Note: the PDK is modified. The flow below ran on IHP SG13G2 with a modified .lib file, in which the cells' delays, pin capacitances and power were randomly rescaled. The results are therefore not those of the original IHP SG13G2. The other PDK files (.lef, .gds, wire RC) are unchanged.

$ cat src/rtl/rom_boot_loader.sv
// rtl/rom_boot_loader.sv - byte-stream program image loader for instruction ROM
module rom_boot_loader #(
    parameter int ADDR_W      = 10,
    parameter int TIMEOUT_CYC = 50000
) (
    input  logic              clk_i,
    input  logic              rst_i,
    input  logic [7:0]        rx_data_i,
    input  logic              rx_valid_i,
    output logic              rx_ready_o,
    input  logic              restart_i,
    output logic              mem_we_o,
    output logic [ADDR_W-1:0] mem_addr_o,
    output logic [31:0]       mem_wdata_o,
    output logic              core_hold_o,
    output logic              done_o,
    output logic              err_o,
    output logic [15:0]       words_o
);

    typedef enum logic [2:0] {
        S_LEN_LO,
        S_LEN_HI,
        S_DATA,
        S_WRITE,
        S_CSUM,
        S_DONE,
        S_ERR
    } state_t;

    localparam int TW = (TIMEOUT_CYC > 1) ? $clog2(TIMEOUT_CYC + 1) : 1;
    localparam logic [31:0] CAPACITY = 32'd1 << ADDR_W;
    localparam logic [TW-1:0] TCNT_LAST = TW'(TIMEOUT_CYC - 1);

    state_t      state, state_next;
    logic [7:0]  len_lo;
    logic [15:0] len;
    logic [15:0] words;
    logic [31:0] wdata;
    logic [1:0]  byte_idx;
    logic [7:0]  csum;
    logic [TW-1:0] tcnt;

    logic        ready_st;
    logic        accept;
    logic        counting;
    logic        timeout_hit;
    logic [15:0] len_next;
    logic        last_word;

    // Readiness depends only on the state; held low while the async reset is asserted
    assign ready_st   = (state == S_LEN_LO) || (state == S_LEN_HI) ||
                        (state == S_DATA)   || (state == S_CSUM);
    assign rx_ready_o = ready_st & rst_i;
    assign accept     = rx_valid_i & rx_ready_o;

    // Idle timer runs only once a frame has started and a byte is awaited
    assign counting    = (state == S_LEN_HI) || (state == S_DATA) || (state == S_CSUM);
    assign timeout_hit = counting & ~accept & (tcnt == TCNT_LAST);

    assign len_next  = {rx_data_i, len_lo};
    assign last_word = ({16'd0, words} + 32'd1) == {16'd0, len};

    assign mem_we_o    = (state == S_WRITE);
    assign mem_addr_o  = words[ADDR_W-1:0];
    assign mem_wdata_o = wdata;
    assign done_o      = (state == S_DONE);
    assign err_o       = (state == S_ERR);
    assign core_hold_o = (state != S_DONE);
    assign words_o     = words;

    // State register
    always_ff @(posedge clk_i or negedge rst_i) begin
        if (!rst_i) begin
            state <= S_LEN_LO;
        end else begin
            state <= state_next;
        end
    end

    // Frame parser next-state; restart overrides everything including a same-cycle byte
    always_comb begin
        state_next = state;
        case (state)
            S_LEN_LO: begin
                if (accept) state_next = S_LEN_HI;
            end
            S_LEN_HI: begin
                if (accept) begin
                    if ({16'd0, len_next} > CAPACITY) state_next = S_ERR;
                    else if (len_next == 16'd0)       state_next = S_CSUM;
                    else                              state_next = S_DATA;
                end else if (timeout_hit) begin
                    state_next = S_ERR;
                end
            end
            S_DATA: begin
                if (accept) begin
                    if (byte_idx == 2'd3) state_next = S_WRITE;
                end else if (timeout_hit) begin
                    state_next = S_ERR;
                end
            end
            S_WRITE: begin
                state_next = last_word ? S_CSUM : S_DATA;
            end
            S_CSUM: begin
                if (accept) begin
                    state_next = (rx_data_i == csum) ? S_DONE : S_ERR;
                end else if (timeout_hit) begin
                    state_next = S_ERR;
                end
            end
            S_DONE:  state_next = S_DONE;
            S_ERR:   state_next = S_ERR;
            default: state_next = S_ERR;
        endcase
        if (restart_i) state_next = S_LEN_LO;
    end

    // Datapath: length capture, word assembly, running checksum, idle timer, word count
    always_ff @(posedge clk_i or negedge rst_i) begin
        if (!rst_i) begin
            len_lo   <= 8'd0;
            len      <= 16'd0;
            words    <= 16'd0;
            wdata    <= 32'd0;
            byte_idx <= 2'd0;
            csum     <= 8'd0;
            tcnt     <= '0;
        end else if (restart_i) begin
            len_lo   <= 8'd0;
            len      <= 16'd0;
            words    <= 16'd0;
            byte_idx <= 2'd0;
            csum     <= 8'd0;
            tcnt     <= '0;
        end else begin
            if (accept) begin
                tcnt <= '0;
                if (state != S_CSUM) csum <= csum ^ rx_data_i;
                case (state)
                    S_LEN_LO: len_lo <= rx_data_i;
                    S_LEN_HI: len    <= len_next;
                    S_DATA: begin
                        wdata[{byte_idx, 3'b000} +: 8] <= rx_data_i;
                        byte_idx <= byte_idx + 2'd1;
                    end
                    default: ;
                endcase
            end else if (counting) begin
                tcnt <= tcnt + 1'b1;
            end
            if (state == S_WRITE) words <= words + 16'd1;
        end
    end

endmodule

$ cat config.mk
export PLATFORM = ihp-sg13g2
export DESIGN_NAME = rom_boot_loader
export DESIGN_NICKNAME = d
export VERILOG_FILES = /design/src/rtl/rom_boot_loader.sv
export SDC_FILE = /design/constraint.sdc
export NUM_CORES = 1
export LEC_CHECK = 0
export ABC_AREA = 1
export BUFFER_PORTS_ARGS = -buffer_cell sg13g2_buf_4
export CAP_MARGIN = 0
export CORE_UTILIZATION = 52
export DETAILED_ROUTE_END_ITERATION = 16
export LIB_FILES = /design/modified/sg13g2_stdcell_typ_1p20V_25C.lib
export PLACE_DENSITY = 0.82
export RECOVER_POWER = 100
export SYNTH_ARGS = -nofsm -noshare
export SYNTH_HDL_FRONTEND = slang
export SYNTH_SLANG_ARGS = --single-unit
$ cat constraint.sdc
create_clock -name clk_i -period 1.16 [get_ports clk_i]
set_input_delay 0.058 -clock clk_i [delete_from_list [all_inputs] [get_ports clk_i]]
set_output_delay 0.058 -clock clk_i [all_outputs]
set_load 0.01 [all_outputs]
$ cat ihp-sg13g2_excerpts/config.mk
# Excerpt of ihp-sg13g2/config.mk
# The design's config.mk overrides what is set with ?=.
export DONT_USE_CELLS += \
sg13g2_lgcp_1 \
sg13g2_sighold \
sg13g2_slgcp_1 \
sg13g2_dfrbp_2
export IO_PLACER_V ?= Metal2
export IO_PLACER_H ?= Metal3
export MIN_ROUTING_LAYER    ?= Metal2
export MAX_ROUTING_LAYER    ?= Metal5
$ cat ihp-sg13g2_excerpts/tech.lef
# Excerpt of ihp-sg13g2/lef/sg13g2_tech.lef
LAYER Metal1
  TYPE ROUTING ;
  DIRECTION HORIZONTAL ;
  PITCH 0.42 ;
  WIDTH 0.16 ;
END Metal1
LAYER Metal2
  TYPE ROUTING ;
  DIRECTION VERTICAL ;
  PITCH 0.48 ;
  WIDTH 0.20 ;
END Metal2
LAYER Metal3
  TYPE ROUTING ;
  DIRECTION HORIZONTAL ;
  PITCH 0.42 ;
  WIDTH 0.20 ;
END Metal3
LAYER Metal4
  TYPE ROUTING ;
  DIRECTION VERTICAL ;
  PITCH 0.48 ;
  WIDTH 0.20 ;
END Metal4
LAYER Metal5
  TYPE ROUTING ;
  DIRECTION HORIZONTAL ;
  PITCH 0.42 ;
  WIDTH 0.20 ;
END Metal5
# Excerpt of ihp-sg13g2/lef/sg13g2_stdcell.lef
SITE CoreSite
  CLASS CORE ;
  SIZE 0.48 BY 3.78 ;
END CoreSite
$ cat ihp-sg13g2_excerpts/setRC.tcl
# Excerpt of ihp-sg13g2/setRC.tcl
# Resistance in kohm and capacitance in pF, per um of wire. Final timing uses extracted values instead.
set_layer_rc -layer Metal2 -resistance 2.53519E-03 -capacitance 1.69121E-04
set_layer_rc -layer Metal3 -resistance 1.54329E-03 -capacitance 1.82832E-04
set_layer_rc -layer Metal4 -resistance 6.31424E-04 -capacitance 1.66454E-04
set_layer_rc -layer Metal5 -resistance 6.84051E-04 -capacitance 8.57431E-05
set_wire_rc -signal -resistance 2.07259E-03 -capacitance 1.73072E-04
set_wire_rc -clock -resistance 2.48603E-03 -capacitance 1.44812E-04
$ cat ihp-sg13g2_excerpts/modified/cells.lib
/* modified .lib: these are not the original PDK's values */
/* Excerpt of the modified library that the flow read. Cells: for some kinds of gate, the type with
   the most total area after synthesis of the first run. Some cells of the worst setup path after
   synthesis of the first run are included. Some of that path's arcs have their delay table, with
   only the index points near the path's slews and loads. Of an arc's conditions, only those that
   set its delay on the path are kept. Further tables are examples, with their first few index
   points only. Everything else is left out. */
/* /design/modified/sg13g2_stdcell_typ_1p20V_25C.lib (modified) */
library (sg13g2_stdcell_typ_1p20V_25C) {
  delay_model : table_lookup;
  capacitive_load_unit (1,pf);
  leakage_power_unit : "1pW";
  time_unit : "1ns";
  voltage_unit : "1V";
  input_threshold_pct_fall : 50;
  input_threshold_pct_rise : 50;
  nom_voltage : 1.2;
  output_threshold_pct_fall : 50;
  output_threshold_pct_rise : 50;
  slew_lower_threshold_pct_fall : 20;
  slew_lower_threshold_pct_rise : 20;
  slew_upper_threshold_pct_fall : 80;
  slew_upper_threshold_pct_rise : 80;
  power_lut_template (POWER_7x7ds1) {
    variable_1 : input_transition_time;
    variable_2 : total_output_net_capacitance;
  }
  lu_table_template (TIMING_DELAY_7x7ds1) {
    variable_1 : input_net_transition;
    variable_2 : total_output_net_capacitance;
  }
  power_lut_template (passive_POWER_7x1ds1) {
    variable_1 : input_transition_time;
  }
  cell (sg13g2_a21oi_1) {
    area : 9.072;
    cell_leakage_power : 62.9624;
    pin (Y) {
      direction : "output";
      function : "!((A1*A2)+B1)";
      timing () {
        related_pin : "A1";
        timing_sense : negative_unate;
        timing_type : combinational;
        cell_rise (TIMING_DELAY_7x7ds1) {
          index_1 ("0.0186, 0.0966");
          index_2 ("0.001, 0.0234");
          values ( \
            "0.0286152, 0.109009", \
            "0.0443152, 0.128809" \
          );
        }
      }
      internal_power () {
        related_pin : "B1";
        rise_power (POWER_7x7ds1) {
          index_1 ("0.0186, 0.0966, 0.174");
          index_2 ("0.001, 0.0234, 0.039");
          values ( \
            "0.00246935, 0.00296204, 0.00291659", \
            "0.0024039, 0.00268801, 0.0027409", \
            "0.00257347, 0.00260372, 0.00266924" \
          );
        }
      }
    }
    pin (A1) {
      direction : "input";
      capacitance : 0.00289336;
      rise_capacitance : 0.00286648;
      fall_capacitance : 0.00292024;
    }
    pin (A2) {
      direction : "input";
      capacitance : 0.00292751;
      rise_capacitance : 0.00297199;
      fall_capacitance : 0.00288303;
    }
    pin (B1) {
      direction : "input";
      capacitance : 0.00276316;
      rise_capacitance : 0.00283085;
      fall_capacitance : 0.00269548;
    }
  }
  cell (sg13g2_and2_1) {
    area : 9.072;
    cell_leakage_power : 100.455;
    pin (X) {
      direction : "output";
      function : "(A*B)";
      timing () {
        related_pin : "A";
        timing_sense : positive_unate;
        timing_type : combinational;
        cell_rise (TIMING_DELAY_7x7ds1) {
          index_1 ("0.0186, 0.0966");
          index_2 ("0.001, 0.0234, 0.039");
          values ( \
            "0.0404415, 0.0824, 0.109059", \
            "0.0600772, 0.102629, 0.129242" \
          );
        }
      }
    }
    pin (A) {
      direction : "input";
      capacitance : 0.0020849;
      rise_capacitance : 0.00208638;
      fall_capacitance : 0.00208341;
    }
    pin (B) {
      direction : "input";
      capacitance : 0.00207962;
      rise_capacitance : 0.00212339;
      fall_capacitance : 0.00203585;
    }
  }
  cell (sg13g2_buf_1) {
    area : 7.2576;
    cell_leakage_power : 46.3331;
    pin (X) {
      direction : "output";
      function : "A";
    }
    pin (A) {
      direction : "input";
      capacitance : 0.00185598;
      rise_capacitance : 0.00188004;
      fall_capacitance : 0.00183192;
    }
  }
  cell (sg13g2_buf_8) {
    area : 23.5872;
    pin (X) {
      direction : "output";
      function : "A";
      timing () {
        related_pin : "A";
        timing_sense : positive_unate;
        timing_type : combinational;
        cell_rise (TIMING_DELAY_7x7ds1) {
          index_1 ("0.0186, 0.0966");
          index_2 ("0.001, 0.1872");
          values ( \
            "0.0514008, 0.118414", \
            "0.0861842, 0.154279" \
          );
        }
      }
    }
    pin (A) {
      direction : "input";
      capacitance : 0.00702394;
      rise_capacitance : 0.00714126;
      fall_capacitance : 0.00690663;
    }
  }
  cell (sg13g2_dfrbpq_1) {
    area : 48.9888;
    cell_leakage_power : 342.046;
    pin (Q) {
      direction : "output";
      function : "IQ";
      timing () {
        related_pin : "CLK";
        timing_sense : non_unate;
        timing_type : rising_edge;
        cell_rise (TIMING_DELAY_7x7ds1) {
          index_1 ("0.0186, 0.0966, 0.174");
          index_2 ("0.001, 0.0234");
          values ( \
            "0.0890978, 0.126287", \
            "0.110513, 0.14803", \
            "0.125145, 0.162593" \
          );
        }
      }
    }
    pin (CLK) {
      direction : "input";
      capacitance : 0.00265889;
      rise_capacitance : 0.00285058;
      fall_capacitance : 0.00243526;
      internal_power () {
        rise_power (passive_POWER_7x1ds1) {
          index_1 ("0.0186, 0.0966");
          values ( \
            "0.0100526, 0.00970106" \
          );
        }
      }
    }
    pin (D) {
      direction : "input";
      capacitance : 0.00136284;
      rise_capacitance : 0.00135315;
      fall_capacitance : 0.00137253;
    }
    pin (RESET_B) {
      direction : "input";
      capacitance : 0.00488319;
      rise_capacitance : 0.00489273;
      fall_capacitance : 0.00487524;
    }
    ff (IQ,IQN) {
      clear : "RESET_B'";
      clocked_on : "CLK";
      next_state : "D";
    }
  }
  cell (sg13g2_inv_1) {
    area : 5.4432;
    cell_leakage_power : 34.6518;
    pin (Y) {
      direction : "output";
      function : "!(A)";
      timing () {
        related_pin : "A";
        timing_sense : negative_unate;
        timing_type : combinational;
        cell_rise (TIMING_DELAY_7x7ds1) {
          index_1 ("0.0186, 0.0966");
          index_2 ("0.001, 0.0234, 0.039");
          values ( \
            "0.0119275, 0.0492402, 0.0743195", \
            "0.0231034, 0.0738798, 0.0999584" \
          );
        }
      }
    }
    pin (A) {
      direction : "input";
      capacitance : 0.00289612;
      rise_capacitance : 0.00294839;
      fall_capacitance : 0.00284387;
    }
  }
  cell (sg13g2_nand2_1) {
    area : 7.2576;
    cell_leakage_power : 53.6221;
    pin (Y) {
      direction : "output";
      function : "!(A*B)";
    }
    pin (A) {
      direction : "input";
      capacitance : 0.00251076;
      rise_capacitance : 0.00254705;
      fall_capacitance : 0.00247447;
    }
    pin (B) {
      direction : "input";
      capacitance : 0.00259096;
      rise_capacitance : 0.00269355;
      fall_capacitance : 0.00248837;
    }
  }
  cell (sg13g2_nand2_2) {
    area : 10.8864;
    pin (Y) {
      direction : "output";
      function : "!(A*B)";
      timing () {
        related_pin : "A";
        timing_sense : negative_unate;
        timing_type : combinational;
        cell_fall (TIMING_DELAY_7x7ds1) {
          index_1 ("0.0186, 0.0966");
          index_2 ("0.001, 0.0468");
          values ( \
            "0.0244279, 0.113069", \
            "0.0428245, 0.149499" \
          );
        }
      }
    }
    pin (A) {
      direction : "input";
      capacitance : 0.00486471;
      rise_capacitance : 0.00494527;
      fall_capacitance : 0.00478416;
    }
    pin (B) {
      direction : "input";
      capacitance : 0.00497042;
      rise_capacitance : 0.00517851;
      fall_capacitance : 0.00476234;
    }
  }
  cell (sg13g2_nor2_1) {
    area : 7.2576;
    cell_leakage_power : 61.3634;
    pin (Y) {
      direction : "output";
      function : "!(A+B)";
      internal_power () {
        related_pin : "B";
        rise_power (POWER_7x7ds1) {
          index_1 ("0.0186, 0.0966");
          index_2 ("0.001, 0.0234, 0.039");
          values ( \
            "0.00193233, 0.00229375, 0.00229592", \
            "0.00186016, 0.00207464, 0.00210536" \
          );
        }
      }
    }
    pin (A) {
      direction : "input";
      capacitance : 0.00243254;
      rise_capacitance : 0.00240974;
      fall_capacitance : 0.00245534;
    }
    pin (B) {
      direction : "input";
      capacitance : 0.00233525;
      rise_capacitance : 0.00239422;
      fall_capacitance : 0.00227627;
    }
  }
  cell (sg13g2_nor2_2) {
    area : 10.8864;
    pin (Y) {
      direction : "output";
      function : "!(A+B)";
      timing () {
        related_pin : "A";
        timing_sense : negative_unate;
        timing_type : combinational;
        cell_rise (TIMING_DELAY_7x7ds1) {
          index_1 ("0.0186, 0.0966");
          index_2 ("0.001, 0.0234");
          values ( \
            "0.0338794, 0.0913346", \
            "0.0539462, 0.117732" \
          );
        }
      }
    }
    pin (A) {
      direction : "input";
      capacitance : 0.00464266;
      rise_capacitance : 0.00460608;
      fall_capacitance : 0.00467923;
    }
    pin (B) {
      direction : "input";
      capacitance : 0.00448346;
      rise_capacitance : 0.0046009;
      fall_capacitance : 0.00436601;
    }
  }
  cell (sg13g2_o21ai_1) {
    area : 9.072;
    cell_leakage_power : 98.7792;
    pin (Y) {
      direction : "output";
      function : "!((A1+A2)*B1)";
      timing () {
        related_pin : "A1";
        timing_sense : negative_unate;
        timing_type : combinational;
        cell_rise (TIMING_DELAY_7x7ds1) {
          index_1 ("0.0186, 0.0966, 0.174");
          index_2 ("0.001, 0.0234, 0.039");
          values ( \
            "0.051468, 0.172193, 0.254858", \
            "0.0734182, 0.197145, 0.280027", \
            "0.0876907, 0.218499, 0.301685" \
          );
        }
      }
    }
    pin (A1) {
      direction : "input";
      capacitance : 0.00273096;
      rise_capacitance : 0.00280599;
      fall_capacitance : 0.00265593;
    }
    pin (A2) {
      direction : "input";
      capacitance : 0.00270589;
      rise_capacitance : 0.00285731;
      fall_capacitance : 0.00255446;
    }
    pin (B1) {
      direction : "input";
      capacitance : 0.0025998;
      rise_capacitance : 0.00267269;
      fall_capacitance : 0.00252691;
    }
  }
  cell (sg13g2_xnor2_1) {
    area : 14.5152;
    cell_leakage_power : 85.6975;
    pin (Y) {
      direction : "output";
      function : "!(A^B)";
      timing () {
        related_pin : "B";
        timing_sense : positive_unate;
        timing_type : combinational;
        when : "A";
        cell_rise (TIMING_DELAY_7x7ds1) {
          index_1 ("0.0966, 0.174");
          index_2 ("0.001, 0.0234, 0.039");
          values ( \
            "0.0571887, 0.0961373, 0.120765", \
            "0.069357, 0.108815, 0.133561" \
          );
        }
      }
      timing () {
        related_pin : "B";
        timing_sense : non_unate;
        timing_type : combinational;
        cell_fall (TIMING_DELAY_7x7ds1) {
          index_1 ("0.0186, 0.0966, 0.174");
          index_2 ("0.001, 0.0234");
          values ( \
            "0.02378, 0.0781168", \
            "0.0384924, 0.0989332", \
            "0.0474941, 0.116669" \
          );
        }
      }
    }
    pin (A) {
      direction : "input";
      capacitance : 0.00382282;
      rise_capacitance : 0.00384539;
      fall_capacitance : 0.00380025;
    }
    pin (B) {
      direction : "input";
      capacitance : 0.00346005;
      rise_capacitance : 0.00347453;
      fall_capacitance : 0.00344557;
    }
  }
}
Results with the modified .lib:
# The excerpt's cells in the synthesized netlist of the first run
[synth_cells_by_type]
columns = ["cell", "count", "total_area_um2"]
rows = [
  ["dfrbpq_1", 101, 4947.9],
  ["a21oi_1", 71, 644.1],
  ["nor2_1", 87, 631.4],
  ["inv_1", 96, 522.5],
  ["xnor2_1", 28, 406.4],
  ["nand2_1", 39, 283.0],
  ["buf_1", 19, 137.9],
  ["nor2_2", 11, 119.8],
  ["o21ai_1", 13, 117.9],
  ["nand2_2", 6, 65.3],
  ["and2_1", 3, 27.2],
  ["buf_8", 1, 23.6],
  ["types not in the excerpt (16)", 94, 1022.8],
  ["all cells", 569, 8949.9],
]

# Slew, load and delay along the worst setup path after synthesis of the first run
# No wires, ideal clock.
[synth_launch]
kind = "register to register"
launch_clock_arrival_ns = 0.0000
[synth_path_arcs]
columns = ["cell", "pins", "edges", "in_slew_ns", "fanout", "load_cap_pF", "arc_delay_ns"]
rows = [
  ["dfrbpq_1", "CLK->Q", "rise->rise", 0.0000, 3, 0.0190, 0.1138],
  ["buf_8", "A->X", "rise->rise", 0.0492, 5, 0.0180, 0.0712],
  ["nand2_2", "A->Y", "rise->fall", 0.0221, 3, 0.0100, 0.0429],
  ["nor3_2", "C->Y", "fall->rise", 0.0400, 4, 0.0112, 0.0851],
  ["nand4_1", "A->Y", "rise->fall", 0.0927, 3, 0.0100, 0.1382],
  ["nor3_2", "C->Y", "fall->rise", 0.1337, 4, 0.0112, 0.1078],
  ["nand4_1", "A->Y", "rise->fall", 0.1037, 3, 0.0100, 0.1414],
  ["nor3_2", "C->Y", "fall->rise", 0.1349, 3, 0.0115, 0.1097],
  ["xnor2_1", "B->Y", "rise->rise", 0.1057, 2, 0.0064, 0.0681],
  ["xnor2_1", "B->Y", "rise->fall", 0.0542, 1, 0.0047, 0.0399],
  ["nor2_2", "A->Y", "fall->rise", 0.0281, 2, 0.0086, 0.0562],
  ["nand3_1", "B->Y", "rise->fall", 0.0470, 1, 0.0029, 0.0657],
  ["a21oi_1", "A1->Y", "fall->rise", 0.0475, 1, 0.0014, 0.0357],
]
[synth_capture]
arrival_ns = 1.0757
required_ns = 1.0921
setup_slack_ns = 0.0164

Results with the modified .lib:
==> results of run 1 <==
sequential cells by signal, summed over array words and instances (netlist names):
register,count
byte_idx,2
csum,8
len,16
len_lo,8
mem_wdata_o,32
state,3
tcnt,16
words_o,16
metrics by stage:
stage,hold slack [ns],instances,cell area [um2],TNS [ns]
finish,0.0832,745,11000,0
global route,0.0664,745,11000,-0.573
global placement,0.155,668,10200,0
floorplan,0.113,569,8950,0
CTS,0.0593,720,10900,0
detailed placement,0.158,668,10200,-0.137
worst min-delay path by stage:
stage	start	endpoint	slack, ns	cells past startpoint
detailed placement	csum[6]	csum[6]	0.16	2
CTS	rx_valid_i	byte_idx[0]	0.06	8
floorplan	rst_i	byte_idx[0]	0.11	0
global placement	csum[6]	csum[6]	0.15	2
global route	rx_valid_i	mem_wdata_o[28]	0.07	8
finish	rx_valid_i	mem_wdata_o[28]	0.08	8
layout by cell type (no fill, tap or decap), drive strengths merged:
cell type and n:
dlygate4sd2 7, nand3 11, dfrbpq 101, nor3 36
nor4 5, and3 1, a21oi 74, a21o 1
a22oi 14, dlygate4sd3 10, and2 3, nor2 98
and4 1, nand3b 1, nand2b 1, nand4 3
buf 174, inv 108, xor2 10, o21ai 13
nand2 45, xnor2 28
Yosys cell counts (3+ instances only):
cell type / n
dfrbpq_1: 101
inv_1: 96
nor2_1: 87
a21oi_1: 71
nand2_1: 39
nor3_1: 31
xnor2_1: 28
buf_1: 19
a22oi_1: 14
o21ai_1: 13
nand3_1: 11
nor2_2: 11
xor2_1: 10
nand2_2: 6
buf_2: 5
nor3_2: 5
nor4_1: 5
a21oi_2: 3
and2_1: 3
nand4_1: 3
cell families after synthesis:
kind of cell | count (synthesis)
AO/OA/AOI/OAI | 102
XOR/XNOR | 38
buffers and inverters | 123
flip-flops | 101
AND/OR/NAND/NOR | 205
per-layer routing:
layer / up-vias / share of wire, % / GRT usage (%)
Metal2: 2039 / 54 / 23.0
Metal5: - / 0.26 / 0
Metal1: 2233 / - / -
Metal4: 5 / 5.1 / 0.491
Metal3: 161 / 41 / 12.7
worst reg2reg max path, stage delays in order (launching register included):
cell      delay, ns
dfrbpq_1       0.12
inv_2          0.03
nand2_2        0.04
o21ai_1        0.09
inv_1          0.04
nand2_2        0.04
inv_2          0.02
nor2_2         0.05
nand2_2        0.06
nor2_2         0.06
nand2_2        0.06
nor2_2         0.07
nand2_2        0.06
nor2_2         0.06
inv_2          0.02
nor3_2         0.09
and2_2         0.10
buf_8          0.07
nor3_2         0.02
area by class of cell:
type / count / area [um2]
clock buffers: 17 / 392
multi-input cells: 345 / 3330
repair buffers: 174 / 1670
clock inverters: 11 / 59.9
inverters: 97 / 550
flip-flops and latches: 101 / 4960
fillers: 795 / 5820
power groups by stage:
stage                     clock [mW]  combinational (mW)  sequential (mW)
after floorplan                    0               0.448             4.79
after global placement             0               0.929             4.78
after detailed placement           0               0.963             4.78
after CTS                       2.34                1.01             4.74
after global routing            2.49                1.06             4.76
final                           2.33               0.960             4.74
what timing repair did:
action / 4_1_cts / 5_1_grt
endpoints found under the hold margin: 53 / 0
gates resized for setup: 6 / 39
hold buffers: 10 / 0
setup buffers: 14 / 27
pin swaps: 8 / 19
setup endpoints to repair: 9 / 54
==> run metrics, run 1 <==
status=finished, violations left; failing checks=fanout limit; syn_nets=581; global route overflow=0; xor/xnor share of the synthesized area=6.16%; final worst setup slack=0.0186 ns; initial antenna violation count=0; Crit. End Element=flip-flop; largest net degree at the start of global routing=17; routability cong.=0.525; Skew-Pair Late Insertion Delay=0.29 ns; RR Startpoint=state[0]; CP dominant cell by count=nand2_2; worst clock skew=0.00401 ns; top area cells in the synthesized netlist=dfrbpq_1 (55%), a21oi_1 (7.2%), nor2_1 (7.1%); R2R cell count=18; RSZ-0062 raised after global routing=yes; internal power=6.59 mW; Max VDD drop=about 12000 uV; crit share post-route=98.4%; Routed WL=18200 um; critical path depth=18; Power Total=between 8 and 9 mW; fin crit period=1.14 ns; Setup CP Type=flip-flop to flip-flop; Yosys reg bits=about 100; Worst R2R Setup Slack=~0.019 ns; worst slew pin tran=roughly 0.25 ns; Slew Viols, Final=0; Pleak=~210 nW; Critical Path RT=around 1.4 ns; Synth top area share=between 50 and 60%; main combinational cell family by area after synthesis=simple AND/OR/NAND/NOR gates; WL per Instance=between 20 and 25 um; DIE AREA=about 0.028 mm2; critical-path cell list=inv_2 -> nand2_2 -> o21ai_1 -> inv_1 -> nand2_2 -> inv_2 -> nor2_2 -> nand2_2 -> nor2_2 -> nand2_2 -> nor2_2 -> nand2_2 -> nor2_2 -> inv_2 -> nor3_2 -> and2_2 -> buf_8 -> nor3_2; DRC Markers=0; starting density of the core=53.3%; Clock power frac=29.0%; Gate power share=roughly an eighth; Die H=166 um; global-route wire length before repair=28100 um; Metal3 wire len=7470 um; Via density=5.96; Tapcells=0; maxcap violations=0; Sequential Power Share=59.0%; Max stage delay on crit path=approximately 0.12 ns; critical path launch point=state[0]; area grow syn2layout=22.4%; leading area contributor after synthesis=dfrbpq_1; Metal2 wire length=9720 um; fin nets=748; Fmax=876 MHz; critical path peak fanout=3; Row Count=34; CTS tree=done; Synth Cell Area=0.00895 mm2; H-Tree Depth=4; clock slew at reported path FFs=roughly 0.03 ns; layout cell share with drive strength beyond 1=15.2%; Cell variety after synth=28; CP max stage cell=dfrbpq_1; Post-Synthesis Cells=569; Port Buffers=74; Routed Antenna Nets=0; placeable core area=0.0168 mm2; CP arrival=between 1 and 1.5 ns; PD cells=roughly 730 mW/mm2; multiplexer share of the synthesized area=0%; Ant. Diodes=0; GRT Overall Usage=8.72%; reg-to-reg critical path endpoint=tcnt[14]; sw power=1.44 mW; crit-path leading delay family=simple AND/OR/NAND/NOR gates; Slew headroom=90.1%; Syn. warnings=1; total iterations of the first detailed-routing run=4; max-fanout violation count=1; Bufs on Longest Clock Path=2; Post-synth top flop=dfrbpq_1; IO Count=75; final setup vio count=0; DP Worst Slack=-0.0934 ns; final hold vios=0; final core utilization=between 60% and 70%; CP Launch Type=flip-flop; root buffer cell=buf_4; hpwl dp=13400 um; DR iter-0 viols=240; TritonCTS buffer count=17; die width=166 um; vias in the first global route=4237; CP Buf/Inv Count=5; worst hold path type=input port to flip-flop; wire length on Metal4=929 um; switching part of the total=17.9%; syn avg cell area=15.7 um2; Vias=~4400; sequential fraction of the synthesis area=55.3%; post-synthesis simple-gate area fraction=19.3%; Compound-Gate Fraction of Synth Area=between 10% and 20%; CTS sink count=about 100; end point of the critical path=tcnt[14]
(Power assumes the default switching activity.)
==> run 2, diff against run 1 <==
--- a/config.mk
+++ b/config.mk
@@ -12,7 +12,7 @@
 export DETAILED_ROUTE_END_ITERATION = 16
 export LIB_FILES = /design/modified/sg13g2_stdcell_typ_1p20V_25C.lib
 export PLACE_DENSITY = 0.82
-export RECOVER_POWER = 100
+export RECOVER_POWER = 25
 export SYNTH_ARGS = -nofsm -noshare
 export SYNTH_HDL_FRONTEND = slang
 export SYNTH_SLANG_ARGS = --single-unit
Results with the modified .lib:
==> run metrics, run 2 (synthesis results as in run 1) <==
status=finished, violations left (unchanged); failing checks=fanout limit (unchanged); Largest register FFs=32 (unchanged); maxcap violations=0 (unchanged); final worst setup slack=0.0236 ns (was 0.0186 ns); largest net degree at the start of global routing=17 (unchanged); global-route wire length before repair=28100 um (unchanged); Slew headroom=90.1% (about the same); H-Tree Depth=4 (unchanged); Pleak=214 nW (about the same); Reg area=0.00496 mm2 (unchanged); routability cong.=0.525 (unchanged); crit-path leading delay family=simple AND/OR/NAND/NOR gates (unchanged); final hold vios=0 (unchanged); placeable core area=0.0168 mm2 (unchanged); CTS sink count=101 (unchanged); Hold Crit Endpoint=mem_wdata_o[28] (unchanged); critical path peak fanout=3 (unchanged); fin crit period=1.14 ns (about the same); DRC Markers=0 (unchanged); area occupied by multi-input gates=0.00333 mm2 (unchanged); Max stage delay on crit path=0.16 ns (was 0.12 ns); WL per Instance=24.4 um (unchanged); most frequent cells in the layout=buf_1 (113), inv_1 (100), dfrbpq_1 (96), nor2_1 (79), a21oi_1 (70) (was buf_1 (118), inv_1 (100), dfrbpq_1 (96), nor2_1 (79), a21oi_1 (70)); commonest non-fill, non-tap cell in the layout=buf_1 (unchanged); WHS Path Cells=8 (unchanged); TritonCTS buffer count=17 (unchanged); Skew-Pair Late Insertion Delay=0.29 ns (about the same); DP Worst Slack=-0.0934 ns (unchanged); critical-path cell list=nand2_2 -> nor3_2 -> nand4_1 -> nor3_2 -> nand4_1 -> nor3_2 -> xnor2_1 -> xnor2_1 -> nor2_2 -> nand3_1 -> a21oi_1 (was inv_2 -> nand2_2 -> o21ai_1 -> inv_1 -> nand2_2 -> inv_2 -> nor2_2 -> nand2_2 -> nor2_2 -> nand2_2 -> nor2_2 -> nand2_2 -> nor2_2 -> inv_2 -> nor3_2 -> and2_2 -> buf_8 -> nor3_2); CP arrival=1.35 ns (was 1.36 ns); Post-Route Setup TNS=0 ns (unchanged); Row Count=34 (unchanged); root buffer cell=buf_4 (unchanged); HP Start=rx_valid_i (unchanged); Die H=166 um (unchanged); crit share post-route=98.0% (was 98.4%); Ant. Diodes=0 (unchanged); Vias=4441 (was 4438); final core utilization=65.5% (was 65.3%); CP Launch Type=flip-flop (unchanged); PD cells=731 mW/mm2 (was 733 mW/mm2); Via density=5.96 (about the same); R2R cell count=11 (was 18); placed cell area=0.0102 mm2 (unchanged); max-fanout violation count=1 (unchanged); RSZ-0062 raised after global routing=yes (unchanged); post-route cell area=0.0110 mm2 (about the same); Bufs on Longest Clock Path=2 (unchanged); worst hold path type=input port to flip-flop (unchanged); Max VDD drop=12100 uV (about the same); area grow syn2layout=22.8% (was 22.4%); clock slew at reported path FFs=0.03 ns (about the same); worst clock skew=0.00358 ns (was 0.00401 ns); total iterations of the first detailed-routing run=4 (unchanged); Port Buffers=74 (unchanged); Worst R2R Setup Slack=0.02 ns (about the same); IO Count=75 (unchanged); CP dominant cell by count=nor3_2 (was nand2_2); Setup CP Type=flip-flop to flip-flop (unchanged); global route overflow=0 (unchanged); final setup vio count=0 (unchanged); DIE AREA=0.0276 mm2 (unchanged); vias in the first global route=4237 (unchanged); CP Buf/Inv Count=0 (was 5); die width=166 um (unchanged); Routed WL=18200 um (unchanged); fin nets=748 (unchanged); DR iter-0 viols=210 (was 240); starting density of the core=53.3% (unchanged); Critical Path RT=1.38 ns (about the same); Fmax=880 MHz (was 876 MHz); GRT Overall Usage=8.72% (unchanged); Crit. End Element=flip-flop (unchanged); RR Startpoint=words_o[1] (was state[0]); reg-to-reg critical path endpoint=state[2] (was tcnt[14]); worst slew pin tran=0.248 ns (was 0.247 ns); Routed Antenna Nets=0 (unchanged); layout cell share with drive strength beyond 1=16.1% (was 15.2%); CP max stage cell=nand4_1 (was dfrbpq_1); initial antenna violation count=0 (unchanged); CTS tree=done (unchanged); FILL cells=792 (was 795); Tapcells=0 (unchanged); hpwl dp=13400 um (unchanged); hold_ws=0.0817 ns (was 0.0832 ns); Slew Viols, Final=0 (unchanged)
[run 2: cell types whose count changed in the layout (fill, tap and decap cells not counted)]
cell	delta
dlygate4sd2_1	-2
buf_1	-5
buf_4	+7
[run 2: worst max-delay path by stage]
stage                          start       end  slack, ns  depth (start not counted)
final                     words_o[1]  state[2]       0.02                         11
after global routing      words_o[1]  state[2]      -0.06                         11
after CTS                   state[0]  tcnt[15]      0.004                         18
after detailed placement    state[1]  tcnt[15]      -0.09                         18
after global placement      state[1]  tcnt[15]       0.03                         18
after floorplan           words_o[0]  state[2]       0.02                         12
[run 2: cell type report]
cell class	count	area share (%)
sequential	101	45.1
timing repair buffer	174	15.5
inverter	97	5.00
clock buffer	17	3.57
multi-input combinational	345	30.3
clock inverter	11	0.545
[run 2: metrics by stage]
stage               power [mW]  std cells
CTS                       8.10        720
detailed placement        5.75        668
global route              8.32        745
floorplan                 5.24        569
global placement          5.70        668
finish                    8.03        745
[run 2: layer usage]
| metal | global-route usage, % | up-vias | routed length (um) |
|---|---|---|---|
| Metal5 | 0 | - | 36 |
| Metal4 | 0.491 | 4 | 1010 |
| Metal3 | 12.7 | 173 | 7500 |
| Metal2 | 23.0 | 2032 | 9620 |
| Metal1 | - | 2232 | - |
[run 2: what timing repair did]
| item | in CTS | in global routing |
|---|---|---|
| setup buffers | 14 | 27 |
| hold endpoints to repair | 53 | 0 |
| gates resized for setup | 6 | 39 |
| endpoints found under the setup margin | 9 | 54 |
| gates cloned | 0 | 0 |
| pin swaps | 8 | 19 |
| hold buffers | 10 | 0 |
[run 2: tightest hold or removal path: stages]
cell and delay, ns:
buf_4 0.06, nand2_2 0.03, nor3_2 0.03, inv_1 0.02
nor2_2 0.03, inv_2 0.02, nor2_2 0.04, a21oi_1 0.04
[run 2: report_power, final]
| part | internal, mW | switching, mW | total, mW |
|---|---|---|---|
| clock network | 1.49 | 0.835 | 2.33 |
| logic | 0.451 | 0.511 | 0.962 |
| registers | 4.64 | 0.0970 | 4.74 |
==> run 3, diff against run 2 <==
--- a/config.mk
+++ b/config.mk
@@ -5,7 +5,6 @@
 export SDC_FILE = /design/constraint.sdc
 export NUM_CORES = 1
 export LEC_CHECK = 0
-export ABC_AREA = 1
 export BUFFER_PORTS_ARGS = -buffer_cell sg13g2_buf_4
 export CAP_MARGIN = 0
 export CORE_UTILIZATION = 52
Results with the modified .lib:
==> run metrics, run 3 <==
status=finished, violations left (unchanged); failing checks=fanout limit (unchanged); most frequent cells in the layout=dfrbpq_1 (101), buf_4 (74), nand2_1 (69), nor2_1 (61), buf_1 (60) (was buf_1 (113), inv_1 (100), dfrbpq_1 (96), nor2_1 (79), a21oi_1 (70)); Row Count=35 (was 34); most frequent cells after synthesis=dfrbpq_1 (101), nand2_1 (69), nor2_1 (61) (was dfrbpq_1 (101), inv_1 (96), nor2_1 (87)); final hold vios=0 (unchanged); IO Count=75 (unchanged); TritonCTS buffer count=17 (unchanged); CTS tree=done (unchanged); CP Launch Type=flip-flop (unchanged); largest net degree at the start of global routing=17 (unchanged); Slew headroom=86.0% (was 90.1%); multiplexer share of the synthesized area=8.06% (was 0%); worst hold path type=input port to flip-flop (unchanged); CTS sink count=101 (unchanged); placeable core area=0.0180 mm2 (was 0.0168 mm2); routability cong.=0.542 (was 0.525); DP Worst Slack=0.0782 ns (was -0.0934 ns); Tapcells=0 (unchanged); fin crit period=1.06 ns (was 1.14 ns); critical path peak fanout=7 (was 3); Cell variety after synth=28 (unchanged); PD cells=624 mW/mm2 (was 731 mW/mm2); syn_nets=569 (was 581); Yosys reg bits=101 (unchanged); Ant. Diodes=0 (unchanged); total iterations of the first detailed-routing run=4 (unchanged); final worst setup slack=0.100 ns (was 0.0236 ns); Pleak=234 nW (was 214 nW); starting density of the core=53.9% (was 53.3%); GRT Overall Usage=8.30% (was 8.72%); Crit. End Element=flip-flop (unchanged); Bufs on Longest Clock Path=2 (unchanged); DIE AREA=0.0294 mm2 (was 0.0276 mm2); DR iter-0 viols=289 (was 210); initial antenna violation count=0 (unchanged); leading area contributor after synthesis=dfrbpq_1 (unchanged); hpwl dp=13700 um (was 13400 um); RSZ-0062 raised after global routing=no (was yes); Slew Viols, Final=0 (unchanged); Largest register FFs=32 (unchanged); root buffer cell=buf_4 (unchanged); max-fanout violation count=1 (unchanged); final setup vio count=0 (unchanged); CP arrival=1.28 ns (was 1.35 ns); Routed Antenna Nets=0 (unchanged); layout cell share with drive strength beyond 1=14.2% (was 16.1%); sequential fraction of the synthesis area=51.1% (was 55.3%); Fmax=944 MHz (was 880 MHz); Skew-Pair Late Insertion Delay=0.29 ns (about the same); syn avg cell area=17.4 um2 (was 15.7 um2); Compound-Gate Fraction of Synth Area=4.85% (was 10.8%); Post-synth top flop=dfrbpq_1 (unchanged); global route overflow=0 (unchanged); DRC Markers=0 (unchanged); commonest non-fill, non-tap cell in the layout=dfrbpq_1 (was buf_1); Vias=4214 (was 4441); Max VDD drop=7790 uV (was 12100 uV); Routed WL=17400 um (was 18200 um); die width=171 um (was 166 um); Via density=6.29 (was 5.96); # resized after CTS=0 (was 6); crit share post-route=91.3% (was 98.0%); global-route wire length before repair=28200 um (was 28100 um); worst slew pin tran=0.351 ns (was 0.248 ns); H-Tree Depth=4 (unchanged); Post-Route Setup TNS=0 ns (unchanged); area grow syn2layout=17.1% (was 22.8%); Synth top area share=51.1% (was 55.3%); vias in the first global route=4351 (was 4237); post-synthesis simple-gate area fraction=21.8% (was 19.3%); Port Buffers=74 (unchanged); clock slew at reported path FFs=0.03 ns (about the same); main combinational cell family by area after synthesis=simple AND/OR/NAND/NOR gates (unchanged); Post-Synthesis Cells=557 (was 569); Critical Path RT=1.38 ns (about the same); fin nets=673 (was 748); top area cells in the synthesized netlist=dfrbpq_1 (51%), mux2_1 (8.1%), xor2_1 (5.2%) (was dfrbpq_1 (55%), a21oi_1 (7.2%), nor2_1 (7.1%)); Syn. warnings=1 (unchanged); Die H=171 um (was 166 um); worst clock skew=0.00939 ns (was 0.00358 ns); Synth Cell Area=0.00968 mm2 (was 0.00895 mm2); WL per Instance=25.9 um (was 24.4 um); Setup CP Type=flip-flop to flip-flop (unchanged); xor/xnor share of the synthesized area=9.15% (was 6.16%); top-count cell post-synth=dfrbpq_1 (unchanged); maxcap violations=0 (unchanged)
## run 3: changes by cell type after synthesis, moves of 11 or more
cell | previous run | this run
xor2_1 | 10 | 35
nor3_1 | 31 | 6
nand2b_1 | 1 | 20
a22oi_1 | 14 | 0
nand2_1 | 39 | 69
mux2_1 | 0 | 43
buf_1 | 19 | 54
nor2_2 | 11 | 0
a21oi_1 | 71 | 32
inv_1 | 96 | 8
nor2_1 | 87 | 61
## run 3: path summary, 6_finish.rpt
kind	from	slack (ns)	cells past startpoint	end
setup reg to reg	words_o[2]	0.10	7	state[2]
hold / removal	rx_valid_i	0.03	4	state[2]
setup / recovery	words_o[2]	0.10	7	state[2]
hold reg to reg	len[7]	0.18	2	len[7]
max in group asynchronous	rst_i	0.52	5	words_o[4]
min in group asynchronous	rst_i	0.06	2	state[1]
## run 3: stage by stage
stage	power (mW)	std cells	hold slack (ns)	util, %	area, um2
6_report	7.07	670	0.0308	63.0	11300
5_1_grt	7.28	670	0.0318	63.0	11300
4_1_cts	7.11	665	0.0165	62.9	11300
3_5_place_dp	4.77	629	0.173	59.6	10700
3_3_place_gp	4.75	629	0.171	59.6	10700
2_1_floorplan	4.60	557	0.113	-	9680
## run 3: logic make-up after synthesis
family | Yosys count
AND/OR/NAND/NOR | 239
flip-flops | 101
AO/OA/AOI/OAI | 47
XOR/XNOR | 61
multiplexers | 43
buffers and inverters | 66
## run 3: cell type report
class	count	area, um2
Fill cell	887	6640
Multi-Input combinational cell	390	4240
Sequential cell	101	4950
Clock buffer	17	392
Inverter	8	43.5
Clock inverter	11	59.9
Timing Repair Buffer	143	1640
## run 3: timing repair
| action | CTS | global route |
|---|---|---|
| endpoints found under the hold margin | 29 | 0 |
| setup buffers | 0 | 5 |
| hold buffers | 8 | 0 |
| endpoints found under the setup margin | 0 | 1 |
## run 3: where the power goes
group / total [mW] / switching [mW] / internal, mW
clock network: 2.32 / 0.829 / 1.49
registers: 4.38 / 0.0273 / 4.36
logic: 0.364 / 0.186 / 0.178
## run 3: routing by layer
| metal | track usage, % | routed length, um | part of all wire, % | up-vias |
|---|---|---|---|---|
| Metal5 | 0 | 0 | 0 | - |
| Metal4 | 0.109 | 619 | 3.6 | 0 |
| Metal3 | 12.7 | 7660 | 44 | 112 |
| Metal2 | 21.3 | 9080 | 52 | 1955 |
| Metal1 | - | - | - | 2147 |
## run 3: critical path: stages, from the launching register on
cell	delay (ns)
dfrbpq_1	0.15
nand4_1	0.11
buf_2	0.10
nor3_1	0.16
mux2_1	0.13
a221oi_1	0.10
nand4_1	0.16
a21oi_1	0.06
